**src/rtl/cpu_power_sequencer_pkg.sv**
```systemverilog
// cpu_power_sequencer_pkg: state encodings and per-state output decode for the CPU power sequencer
package cpu_power_sequencer_pkg;
  typedef enum logic [3:0] {
    CPU_OFF      = 4'd0,
    CPU_PWRON    = 4'd1,
    CPU_SETTLE   = 4'd2,
    CPU_RSTHOLD  = 4'd3,
    CPU_BOOTWAIT = 4'd4,
    CPU_HUBDLY   = 4'd5,
    CPU_RUN      = 4'd6,
    CPU_COOL     = 4'd7,
    CPU_FAULT    = 4'd8
  } cpu_state_e;
  typedef struct packed {
    logic pwron;
    logic pmic_rst_inv;
    logic rst_inv;
    logic wrst_inv;
    logic hub_rst_inv;
    logic bootmode;
    logic bank;
    logic fault;
  } cpu_out_t;
  function automatic cpu_out_t decode(input cpu_state_e s);
    cpu_out_t o;
    o.pwron        = s == CPU_PWRON;
    o.pmic_rst_inv = s inside {CPU_PWRON, CPU_SETTLE, CPU_RSTHOLD, CPU_BOOTWAIT, CPU_HUBDLY, CPU_RUN};
    o.rst_inv      = s inside {CPU_BOOTWAIT, CPU_HUBDLY, CPU_RUN};
    o.wrst_inv     = o.rst_inv;
    o.hub_rst_inv  = s == CPU_RUN;
    o.bootmode     = s inside {CPU_RSTHOLD, CPU_BOOTWAIT};
    o.bank         = s inside {CPU_HUBDLY, CPU_RUN};
    o.fault        = s == CPU_FAULT;
    return o;
  endfunction
endpackage

```
**src/rtl/cpu_power_sequencer_seq_timer.sv**
```systemverilog
// seq_timer: loadable down-counter that saturates at zero; done while the count is zero
module seq_timer #(
  parameter int TW = 24
) (
  input  logic          clk,
  input  logic          rst_n,
  input  logic          load,
  input  logic [TW-1:0] load_val,
  output logic          done
);
  logic [TW-1:0] cnt;
  always_ff @(posedge clk or negedge rst_n)
    if (!rst_n) cnt <= '0;
    else if (load) cnt <= load_val;
    else if (cnt != '0) cnt <= cnt - 1'b1;
  assign done = cnt == '0;
endmodule

```
**src/rtl/cpu_power_sequencer.sv**
```systemverilog
// cpu_power_sequencer: PMIC power-on, settle, reset release, boot supervision with retry, USB hub release
module cpu_power_sequencer
  import cpu_power_sequencer_pkg::*;
#(
  parameter int TW           = 24,
  parameter int PWRON_CYC    = 64,
  parameter int SETTLE_CYC   = 1048576,
  parameter int RST_HOLD_CYC = 4096,
  parameter int BOOT_TO_CYC  = 8388608,
  parameter int HUB_DLY_CYC  = 4194304,
  parameter int OFF_CYC      = 262144,
  parameter int RETRY_MAX    = 3
) (
  input  logic       sysclk,
  input  logic       reset_INV,
  input  logic       enable,
  input  logic       cpu_resetout,
  output logic       cpu_pmic_pwron,
  output logic       cpu_pmic_reset_INV,
  output logic       cpu_reset_INV,
  output logic       cpu_wreset_INV,
  output logic       usbhub_reset_INV,
  output logic       bootmode_en,
  output logic       cpu_bank_en,
  output logic       fault,
  output logic [3:0] state
);
  cpu_state_e    cur, nxt;
  cpu_out_t      o;
  logic          rs1, rs2, done, load;
  logic [1:0]    retry, retry_nxt;
  logic [TW-1:0] load_val;
  seq_timer #(.TW(TW)) u_timer (
    .clk      (sysclk),
    .rst_n    (reset_INV),
    .load     (load),
    .load_val (load_val),
    .done     (done)
  );
  // a synchronised resetout change outranks a coincident timer expiry
  always_comb begin
    nxt = cur;
    retry_nxt = retry;
    if (!enable) begin
      nxt = CPU_OFF;
      retry_nxt = '0;
    end else
      case (cur)
        CPU_OFF:     nxt = CPU_PWRON;
        CPU_PWRON:   nxt = done ? CPU_SETTLE : cur;
        CPU_SETTLE:  nxt = done ? CPU_RSTHOLD : cur;
        CPU_RSTHOLD: nxt = done ? CPU_BOOTWAIT : cur;
        CPU_BOOTWAIT:
          if (rs2) nxt = CPU_HUBDLY;
          else if (done) begin
            retry_nxt = retry + 2'd1;
            nxt = retry_nxt == 2'(RETRY_MAX) ? CPU_FAULT : CPU_COOL;
          end
        CPU_HUBDLY:  nxt = !rs2 ? CPU_BOOTWAIT : done ? CPU_RUN : cur;
        CPU_RUN: begin
          retry_nxt = '0;
          nxt = rs2 ? cur : CPU_BOOTWAIT;
        end
        CPU_COOL:    nxt = done ? CPU_PWRON : cur;
        CPU_FAULT:   nxt = cur;
        default:     nxt = CPU_OFF;
      endcase
  end
  always_comb begin
    load = nxt != cur;
    case (nxt)
      CPU_PWRON:    load_val = TW'(PWRON_CYC - 1);
      CPU_SETTLE:   load_val = TW'(SETTLE_CYC - 1);
      CPU_RSTHOLD:  load_val = TW'(RST_HOLD_CYC - 1);
      CPU_BOOTWAIT: load_val = TW'(BOOT_TO_CYC - 1);
      CPU_HUBDLY:   load_val = TW'(HUB_DLY_CYC - 1);
      CPU_COOL:     load_val = TW'(OFF_CYC - 1);
      default:      load_val = '0;
    endcase
  end
  always_ff @(posedge sysclk or negedge reset_INV)
    if (!reset_INV) begin
      rs1   <= 1'b0;
      rs2   <= 1'b0;
      cur   <= CPU_OFF;
      retry <= '0;
      o     <= '0;
    end else begin
      rs1   <= cpu_resetout;
      rs2   <= rs1;
      cur   <= nxt;
      retry <= retry_nxt;
      o     <= decode(nxt);
    end
  assign state              = cur;
  assign cpu_pmic_pwron     = o.pwron;
  assign cpu_pmic_reset_INV = o.pmic_rst_inv;
  assign cpu_reset_INV      = o.rst_inv;
  assign cpu_wreset_INV     = o.wrst_inv;
  assign usbhub_reset_INV   = o.hub_rst_inv;
  assign bootmode_en        = o.bootmode;
  assign cpu_bank_en        = o.bank;
  assign fault              = o.fault;
endmodule

```
**config.mk**
```make
export PLATFORM = ihp-sg13g2
export DESIGN_NAME = cpu_power_sequencer
export DESIGN_NICKNAME = d
export VERILOG_FILES = /design/src/rtl/cpu_power_sequencer_pkg.sv /design/src/rtl/cpu_power_sequencer_seq_timer.sv /design/src/rtl/cpu_power_sequencer.sv
export SDC_FILE = /design/constraint.sdc
export NUM_CORES = 1
export LEC_CHECK = 0
export BUFFER_PORTS_ARGS = -buffer_cell sg13g2_buf_2
export CAP_MARGIN = 5
export CORE_MARGIN = 22
export CORE_UTILIZATION = 54
export DETAILED_ROUTE_END_ITERATION = 6
export HOLD_SLACK_MARGIN = 0.05
export PLACE_DENSITY = 0.78
export SYNTH_ARGS = -nofsm -noshare
export SYNTH_HDL_FRONTEND = slang
export SYNTH_SLANG_ARGS = --single-unit
```
**constraint.sdc**
```tcl
create_clock -name sysclk -period 1.79 [get_ports sysclk]
set_clock_uncertainty 0.05 [all_clocks]
set_input_delay 0.358 -clock sysclk [delete_from_list [all_inputs] [get_ports sysclk]]
set_output_delay 0.358 -clock sysclk [all_outputs]
set_load 0.01 [all_outputs]
```
==> reports/summary.txt, run 1 <==
Worst-path clk slew: 0.05 ns
final setup vio count: 0
post-synthesis net count: 229
Synth Warn #: 1
FF-to-FF Start: u_timer.cnt[19]$_DFFE_PN0P_
crit share post-route: 98.5%
Pwr Density: 661 nW/um^2
DRT iter0 DRCs: 114
Multi-input gate area: 1890 um^2
TAP cells: 0
I/O pins: 16
final net count: 285
Post-CTS Hold Buffers: 0
crit path from: u_timer.cnt[19]$_DFFE_PN0P_
clk buf depth: 2
Final Max Tran Viols: 0
area leader, netlist: dfrbpq_1
initial antenna violation count: 0
worst hold start: rs1$_DFF_PN0_
Worst-Skew Late Latency: 0.23 ns
core area: 6990 um^2
Cell Chain, Critical Path: nor4_2, nand4_1, buf_2, nor3_2, buf_2, a22oi_1, buf_2, or4_1, a22oi_1, buf_2, a21o_1
FF/Latch Area: 1880 um^2
cells after synthesis: 225
Hold/Removal Path Class: reg2reg
final wirelength: 7100 um
largest net degree at the start of global routing: 9
gr usage total: 6.16%
buffers and inverters on the worst path: 4
max-fanout violation count: 0
fmax: 567 MHz
vias in the first global route: 1802
CTS Sinks: 38
CP delay by family, top: simple AND/OR/NAND/NOR gates
share of layout cells above drive strength 1: 21.7%
fill cell count: 349
placed insts: 255
kind of critical path: reg2reg
Post-DRT Antenna Nets: 0
Max VDD drop: 0.00447 V
via count: 1858
Primary FF master, synth: dfrbpq_1
RSZ-0062 raised after global routing: yes
synthesis-to-layout area growth: 17.2%
ant diodes: 0
routability cong.: 0.494
CTS root buf: buf_4
Die X: 128 um
post-synth cell types: 28
worst-path maximum fanout: 6
Cell Rows: 22
Rel. slew slack: 90.1%
DR pass1 iterations: 4
worst-margin pin slew: 0.248 ns
Starting Density: 55.0%
commonest cells after routing, fill and taps aside: 29 x buf_1, 29 x buf_2, 28 x dfrbpq_1
Avg Cell Area, Syn: 17.1 um^2
#FFs+latches synth: 38
worst path arrival time: 1.82 ns
sequential share of the synthesized area: 48.4%
Worst Setup End Kind: register
slowest cell on the critical path: dfrbpq_2
synthesized area: 3840 um^2
vias per cell: 6.50
dpl hpwl: 5040 um
Period minus WS final: 1.76 ns
Synth top area share: 48.4%
Die ar.: 16500 um^2
wire length of the first global-routing pass: 11100 um
outcome: complete, no violations
# DRC: 0
CP Launch Type: register
htree depth: 3
CTS tree: built
cell repeated most along the worst path: buf_2
hold_ws: 0.151 ns
gr ovfl total: 0
top cells by area, synth: dfrbpq_1 48%, a21o_1 7.9%, xor2_1 4.2%
Final Non-Filler Cells: 286
Hold Fails Final Rpt: 0
IO buf count: 15
Max-Cap Viols: 0
Die Y: 128 um
Worst EP required: 1.85 ns
total CTS buffers: 9
largest stage delay on the critical path: 0.20 ns
WL/cell: 24.8 um
leak pwr: 181 nW
==> logic make-up (layout without fill, tap and decap cells) <==
group	after synthesis	count (layout)	synth area share [%]
and+or+nand+nor	87	87	21.7
AOI/OAI and AO/OA	54	54	16.0
DFF	38	38	48.4
xor gates and xnor gates	20	20	7.55
buffers and inverters	20	81	3.45
muxes	6	6	2.83
==> final cells by class <==
cell class	count	area share (%)
repair buffers	57	11.4
multi-input cells	167	41.9
flip-flops and latches	38	41.7
inverters	8	0.967
clock inverters	2	0.242
clock buffers	14	3.71
==> worst register-to-register path: stages (launching register included) <==
cell,delay (ns)
dfrbpq_2,0.20
nor4_2,0.15
nand4_1,0.15
buf_2,0.13
nor3_2,0.11
buf_2,0.13
a22oi_1,0.12
buf_2,0.11
or4_1,0.20
a22oi_1,0.08
buf_2,0.13
a21o_1,0.08
==> synthesized netlist by cell type, types with 2 or more instances <==
cell and count:
nor2_1 18, nand2_1 14, nor4_1 7, a21o_1 24
or3_1 2, nand3_1 5, xor2_1 11, a21oi_1 8
dfrbpq_1 38, a22oi_1 4, buf_1 11, a221oi_1 6
nor4_2 3, nor2b_1 6, mux2_1 6, or4_1 5
xnor2_1 9, nor3_1 7, nand2b_1 10, o21ai_1 12
inv_1 8, or2_1 4, and2_1 2
==> sequential cells by signal, summed over array words and instances, names as in the netlist <==
signal and cells:
cpu_wreset_INV 1, rs2 1, cpu_bank_en 1, u_timer.cnt 24
state 4, usbhub_reset_INV 1, cpu_pmic_reset_INV 1, retry 2
bootmode_en 1, rs1 1, cpu_pmic_pwron 1
==> per-layer routing <==
metal | up-vias | routed length, um | global-route usage, %
Metal1 | 947 | - | -
Metal2 | 837 | 3860 | 16.8
Metal3 | 72 | 2840 | 8.87
Metal4 | 2 | 362 | 0
Metal5 | - | 35 | 0
==> final timing paths <==
check                                               end  slack [ns]  cells past startpoint
min in group asynchronous          retry[0]$_DFFE_PN0P_        0.32                      1
max in group asynchronous  cpu_pmic_reset_INV$_DFF_PN0_        0.97                      3
hold / removal                            rs2$_DFF_PN0_        0.15                      0
hold reg to reg                           rs2$_DFF_PN0_        0.15                      0
setup reg to reg            u_timer.cnt[13]$_DFFE_PN0P_        0.03                     11
setup / recovery            u_timer.cnt[13]$_DFFE_PN0P_        0.03                     11
==> where the power goes <==
part / total (W) / internal (W) / switching, W
registers: 0.00156 / 0.00144 / 0.000128
logic: 0.000993 / 0.000518 / 0.000475
clock network: 0.000420 / 0.000219 / 0.000201
==> what timing repair did <==
item                                    4_1_cts  5_1_grt
endpoints found under the setup margin       23       27
setup buffers                                 8        7
pin swaps                                     3       17
resized for setup                             4       17
==> per-stage QoR <==
stage	total power, W	util, %	TNS, ns	worst slack (ns)	area, um^2
2_1_floorplan	0.00214	-	0	0.000911	3860
3_3_place_gp	0.00238	59.2	-0.00988	-0.00478	4140
3_5_place_dp	0.00241	59.2	-1.55	-0.0916	4140
4_1_cts	0.00289	62.9	0	0.00152	4390
5_1_grt	0.00313	64.5	-0.861	-0.0523	4500
6_report	0.00298	64.5	0	0.0271	4500
(Power assumes the default switching activity.)
==> inputs of run 2 (changes only) <==
- CTS_CLUSTER_DIAMETER: unset -> 40
- GPL_TIMING_DRIVEN: unset -> 0
- TNS_END_PERCENT: unset -> 50
==> run 2 against run 1 <==
The flow now finishes with violations (negative setup slack); core utilization is 2.2 points higher; clock power is essentially flat; final cell count up 6.3%; count of clock-buffer cells in the layout unchanged; sequential cell count unchanged; worst hold slack lost 0.0046 ns; sequential power barely moved; combinational power hardly changed; non-clock buffer count up 18; maximum frequency decreased by 5.5%; critical endpoint is now u_timer.cnt[8]$_DFFE_PN0P_; largest cell class unchanged.
==> reports/summary.txt, run 2 (synthesized netlist as in run 1, its figures left out) <==
Clock power frac: 14.2% (was 14.1%)
Hold/Removal Path Class: reg2reg (unchanged)
reg2reg end: u_timer.cnt[8]$_DFFE_PN0P_ (was u_timer.cnt[13]$_DFFE_PN0P_)
CP Launch Type: register (unchanged)
total CTS buffers: 9 (unchanged)
TAP cells: 0 (unchanged)
routability cong.: 0.490 (was 0.494)
Final Max Tran Viols: 0 (unchanged)
Rel. slew slack: 89.6% (was 90.1%)
initial antenna violation count: 0 (unchanged)
vias in the first global route: 1888 (was 1802)
Period minus WS final: 1.87 ns (was 1.76 ns)
vias per cell: 6.26 (was 6.50)
fill cell count: 345 (was 349)
CTS tree: built (unchanged)
commonest cells after routing, fill and taps aside: 47 x buf_1, 32 x dfrbpq_1, 28 x buf_2 (was 29 x buf_1, 29 x buf_2, 28 x dfrbpq_1)
Worst EP required: 1.85 ns (about the same)
gr usage total: 6.33% (was 6.16%)
CTS Sinks: 38 (unchanged)
Worst-Skew Late Latency: 0.23 ns (about the same)
I/O pins: 16 (unchanged)
hold_ws: 0.147 ns (was 0.151 ns)
Max VDD drop: 0.00468 V (was 0.00447 V)
Setup WS pre-CTS: -0.522 ns (was -0.0916 ns)
core area: 6990 um^2 (unchanged)
outcome: complete, but fails checks (was complete, no violations)
cell repeated most along the worst path: buf_2 (unchanged)
Max-Cap Viols: 0 (unchanged)
Final Non-Filler Cells: 304 (was 286)
largest net degree at the start of global routing: 9 (unchanged)
failing checks: negative setup slack
Worst Hold Depth: 0 (unchanged)
Hold Fails Final Rpt: 0 (unchanged)
# DRC: 0 (unchanged)
fmax: 536 MHz (was 567 MHz)
leak pwr: 173 nW (was 181 nW)
worst path arrival time: 1.93 ns (was 1.82 ns)
RSZ-0062 raised after global routing: yes (unchanged)
Post-DRT Antenna Nets: 0 (unchanged)
crit share post-route: 104% (was 98.5%)
Starting Density: 55.0% (unchanged)
gr ovfl total: 0 (unchanged)
Cell Chain, Critical Path: nor4_2, nand4_1, buf_2, or4_1, a221oi_1, buf_2, buf_8, o21ai_1, a221oi_1, buf_2, a21o_1 (was nor4_2, nand4_1, buf_2, nor3_2, buf_2, a22oi_1, buf_2, or4_1, a22oi_1, buf_2, a21o_1)
Worst-path clk slew: 0.04 ns (was 0.05 ns)
wire length of the first global-routing pass: 11400 um (was 11100 um)
DR pass1 iterations: 4 (unchanged)
worst-path maximum fanout: 6 (unchanged)
dpl hpwl: 4670 um (was 5040 um)
internal power: 0.00216 W (was 0.00217 W)
final instance area: 4660 um^2 (was 4500 um^2)
clk buf depth: 2 (unchanged)
sequential share of power: 52.0% (was 52.5%)
Cell Rows: 22 (unchanged)
worst-margin pin slew: 0.261 ns (was 0.248 ns)
Worst Hold Path EP: rs2$_DFF_PN0_ (unchanged)
DRT iter0 DRCs: 159 (was 114)
worst hold start: rs1$_DFF_PN0_ (unchanged)
final setup vio count: 21 (was 0)
Die ar.: 16500 um^2 (unchanged)
commonest non-fill, non-tap cell in the layout: buf_1
Worst Setup End Kind: register (unchanged)
FF-to-FF Start: u_timer.cnt[10]$_DFFE_PN0P_ (was u_timer.cnt[19]$_DFFE_PN0P_)
Biggest register: u_timer.cnt (unchanged)
ant diodes: 0 (unchanged)
largest stage delay on the critical path: 0.23 ns (was 0.20 ns)
max reg flops: 24 (unchanged)
via count: 1902 (was 1858)
R2R depth: 11 (unchanged)
Pwr Density: 640 nW/um^2 (was 661 nW/um^2)
combinational power share: 33.8% (was 33.3%)
WL/cell: 23.6 um (was 24.8 um)
Die X: 128 um (unchanged)
htree depth: 3 (unchanged)
max-fanout violation count: 0 (unchanged)
sw power: 0.000821 W (was 0.000804 W)
placed insts: 255 (unchanged)
slowest cell on the critical path: a221oi_1 (was dfrbpq_2)
r2r setup slk: -0.08 ns (was 0.03 ns)
IO buf count: 15 (unchanged)
kind of critical path: reg2reg (unchanged)
Post-DP Area: 4100 um^2 (was 4140 um^2)
Sw Ratio: 27.6% (was 27.0%)
final wirelength: 7180 um (was 7100 um)
share of layout cells above drive strength 1: 20.7% (was 21.7%)
CTS root buf: buf_4 (unchanged)
synthesis-to-layout area growth: 21.2% (was 17.2%)
crit path setup slack, layout: -0.0763 ns (was 0.0271 ns)
Die Y: 128 um (unchanged)
final net count: 303 (was 285)
==> run 2: area by class of cell <==
class / count / area, um^2 / share of cell area (%)
multi-input cells: 167 / 1910 / 41.1
repair buffers: 64 / 562 / 12.1
plain buffers: 11 / 87.1 / 1.87
flip-flops and latches: 38 / 1870 / 40.2
clock inverters: 2 / 10.9 / 0.234
clock buffers: 14 / 167 / 3.59
inverters: 8 / 43.5 / 0.935
==> run 2: worst max path at each step <==
stage | startpoint | to | slack [ns]
2_1_floorplan | u_timer.cnt[17]$_DFFE_PN0P_ | u_timer.cnt[10]$_DFFE_PN0P_ | 0.0009
3_3_place_gp | u_timer.cnt[12]$_DFFE_PN0P_ | u_timer.cnt[2]$_DFFE_PN0P_ | -0.37
3_5_place_dp | u_timer.cnt[0]$_DFFE_PN0P_ | u_timer.cnt[8]$_DFFE_PN0P_ | -0.52
4_1_cts | u_timer.cnt[12]$_DFFE_PN0P_ | u_timer.cnt[8]$_DFFE_PN0P_ | -0.006
5_1_grt | u_timer.cnt[10]$_DFFE_PN0P_ | u_timer.cnt[8]$_DFFE_PN0P_ | -0.17
6_report | u_timer.cnt[10]$_DFFE_PN0P_ | u_timer.cnt[8]$_DFFE_PN0P_ | -0.08
==> run 2: layer usage <==
layer | track usage (%) | wire (um) | vias up
Metal5 | 0 | 6 | -
Metal2 | 17.8 | 4120 | 861
Metal4 | 0 | 211 | 2
Metal3 | 8.73 | 2850 | 59
Metal1 | - | - | 980
==> run 2: power by group through the flow <==
| stage | registers [W] | logic (W) | clock network (W) |
|---|---|---|---|
| global route | 0.00157 | 0.00111 | 0.000464 |
| CTS | 0.00155 | 0.000925 | 0.000433 |
| finish | 0.00155 | 0.00101 | 0.000422 |
| global placement | 0.00155 | 0.000746 | 0 |
| detailed placement | 0.00156 | 0.000777 | 0 |
| floorplan | 0.00154 | 0.000600 | 0 |
==> run 2: critical path: cells and delay by family, from the launching register on <==
kind | cells | cell delay, ns
AO/OA/AOI/OAI | 4 | 0.54
AND/OR/NAND/NOR | 3 | 0.46
buffers and inverters | 4 | 0.51
flip-flops | 1 | 0.20
==> run 2: repair_timing <==
action	CTS	global route
hold buffers	0	0
setup endpoints to repair	32	31
gates resized for setup	16	16
pin swaps	14	8
gates cloned	0	0
setup buffers	27	7
==> run 2: per-stage QoR <==
| stage | utilization, % | TNS [ns] | power (W) |
|---|---|---|---|
| after CTS | 65.0 | -0.00552 | 0.00291 |
| after global placement | 57.2 | -8.07 | 0.00229 |
| after floorplan | - | 0 | 0.00214 |
| after global routing | 66.6 | -3.49 | 0.00314 |
| after detailed placement | 58.8 | -10.58 | 0.00233 |
| final | 66.6 | -0.665 | 0.00298 |
==> inputs of run 3 (changes only) <==
- REMOVE_ABC_BUFFERS: unset -> 1
==> run 3 against run 2 <==
The run still ends with negative setup slack unresolved; routed wire length shrank 5.3%; critical path depth is the same; count of clock-buffer cells in the layout shrank 5; sequential cell count is the same; critical path type unchanged; largest power group unchanged; highest routed layer is now Metal4.
==> reports/summary.txt, run 3 (synthesized netlist as in run 1, its figures left out) <==
TAP cells: 0 (unchanged)
Die ar.: 16500 um^2 (unchanged)
kind of critical path: reg2reg (unchanged)
vias in the first global route: 1801 (was 1888)
CTS tree: built (unchanged)
clk buf depth: 2 (unchanged)
Worst EP required: 1.85 ns (about the same)
core area: 6990 um^2 (unchanged)
Biggest register: u_timer.cnt (unchanged)
Max VDD drop: 0.00570 V (was 0.00468 V)
Die X: 128 um (unchanged)
sequential share of power: 52.4% (was 52.0%)
wire length of the first global-routing pass: 10700 um (was 11400 um)
final wirelength: 6800 um (was 7180 um)
Starting Density: 55.0% (unchanged)
max-fanout violation count: 0 (unchanged)
r2r setup slk: -0.001 ns (was -0.08 ns)
Hold/Removal Path Class: reg2reg (unchanged)
DR pass1 iterations: 4 (unchanged)
Worst-path clk slew: 0.04 ns (about the same)
gr ovfl total: 0 (unchanged)
commonest cells after routing, fill and taps aside: 32 x dfrbpq_1, 27 x buf_2, 26 x buf_1 (was 47 x buf_1, 32 x dfrbpq_1, 28 x buf_2)
sw power: 0.000796 W (was 0.000821 W)
placed insts: 248 (was 255)
CP Launch Type: register (unchanged)
Setup WS pre-CTS: -0.525 ns (was -0.522 ns)
DR WL Metal3: 2740 um (was 2850 um)
via count: 1820 (was 1902)
gr usage total: 5.82% (was 6.33%)
vias per cell: 6.50 (was 6.26)
outcome: complete, but fails checks (unchanged)
dpl hpwl: 4850 um (was 4670 um)
IO buf count: 15 (unchanged)
Pwr Density: 666 nW/um^2 (was 640 nW/um^2)
largest net degree at the start of global routing: 9 (unchanged)
Final Non-Filler Cells: 280 (was 304)
DRT iter0 DRCs: 119 (was 159)
final setup vio count: 2 (was 21)
wire length on Metal4: 236 um (was 211 um)
crit path setup slack, layout: -0.00107 ns (was -0.0763 ns)
share of layout cells above drive strength 1: 20.4% (was 20.7%)
final net count: 284 (was 303)
Post-DRT Antenna Nets: 0 (unchanged)
CTS root buf: buf_4 (unchanged)
max reg flops: 24 (unchanged)
worst path arrival time: 1.85 ns (was 1.93 ns)
Max-Cap Viols: 0 (unchanged)
Rel. slew slack: 90.0% (was 89.6%)
I/O pins: 16 (unchanged)
CTS Sinks: 38 (unchanged)
worst-margin pin slew: 0.250 ns (was 0.261 ns)
failing checks: negative setup slack (unchanged)
Post-CTS Hold Buffers: 0 (unchanged)
Clock power frac: 12.6% (was 14.2%)
Cell Rows: 22 (unchanged)
initial antenna violation count: 0 (unchanged)
Hold Fails Final Rpt: 0 (unchanged)
Metal2 wire length: 3820 um (was 4120 um)
crit share post-route: 100% (was 104%)
ant diodes: 0 (unchanged)
total power: 0.00296 W (was 0.00298 W)
Sw Ratio: 26.9% (was 27.6%)
# DRC: 0 (unchanged)
worst-path maximum fanout: 6 (unchanged)
total CTS buffers: 9 (unchanged)
WL/cell: 24.3 um (was 23.6 um)
internal power: 0.00216 W (about the same)
htree depth: 3 (unchanged)
fmax: 558 MHz (was 536 MHz)
Die Y: 128 um (unchanged)
hold_ws: 0.147 ns (about the same)
combinational power share: 34.9% (was 33.8%)
commonest non-fill, non-tap cell in the layout: dfrbpq_1 (was buf_1)
RSZ-0062 raised after global routing: yes (unchanged)
routability cong.: 0.490 (about the same)
synthesis-to-layout area growth: 15.5% (was 21.2%)
Final Max Tran Viols: 0 (unchanged)
Worst-Skew Late Latency: 0.22 ns (was 0.23 ns)
Worst Setup End Kind: register (unchanged)
leak pwr: 184 nW (was 173 nW)
Period minus WS final: 1.79 ns (was 1.87 ns)
-- run 3: worst paths after layout --
check                                              endpoint  cells past startpoint                   startpoint
worst max-delay path             u_timer.cnt[2]$_DFFE_PN0P_                     11  u_timer.cnt[12]$_DFFE_PN0P_
worst min-delay path                          rs2$_DFF_PN0_                      0                rs1$_DFF_PN0_
worst max register to register   u_timer.cnt[2]$_DFFE_PN0P_                     11  u_timer.cnt[12]$_DFFE_PN0P_
worst min register to register                rs2$_DFF_PN0_                      0                rs1$_DFF_PN0_
max in group asynchronous                     rs2$_DFF_PN0_                      3                    reset_INV
min in group asynchronous       u_timer.cnt[15]$_DFFE_PN0P_                      2                    reset_INV
-- run 3: layout make-up --
cell class	count	area, um^2
sequential	38	1870
timing repair buffer	56	486
inverter	8	43.5
multi-input combinational	167	1890
clock inverter	2	10.9
fill	358	2550
clock buffer	9	131
-- run 3: metrics by stage --
step	util (%)	setup TNS (ns)	cell area [um^2]
detailed placement	57.8	-10.92	4040
floorplan	-	-10.05	3750
global placement	55.7	-27.43	3890
finish	63.5	-0.00199	4440
global route	63.5	-2.07	4440
CTS	62.2	0	4340
-- run 3: power by group through the flow --
stage / clock, W / sequential (W) / combinational (W)
after floorplan: 0 / 0.00154 / 0.000575
after global placement: 0 / 0.00155 / 0.000717
after CTS: 0.000381 / 0.00154 / 0.000953
after global routing: 0.000411 / 0.00156 / 0.00113
final: 0.000373 / 0.00155 / 0.00103
after detailed placement: 0 / 0.00155 / 0.000775
-- run 3: layer usage --
layer	track usage, %	vias to the layer above	part of all wire, %
Metal2	15.7	833	56
Metal1	-	934	-
Metal3	8.47	53	40
Metal4	0.0589	0	3.5
Metal5	0	-	0
-- run 3: what timing repair did --
action,4_1_cts,5_1_grt
setup buffers,16,5
gates resized for setup,13,15
endpoints found under the setup margin,31,30
pin swaps,10,13
-- run 3: worst max-delay path, cell delays in order, from the launching register on --
cell,delay [ns]
dfrbpq_2,0.19
nor4_2,0.17
nand4_1,0.13
buf_4,0.12
buf_2,0.08
or4_1,0.16
a221oi_1,0.20
buf_2,0.15
xor2_1,0.11
a221oi_1,0.08
buf_2,0.14
a21o_1,0.11
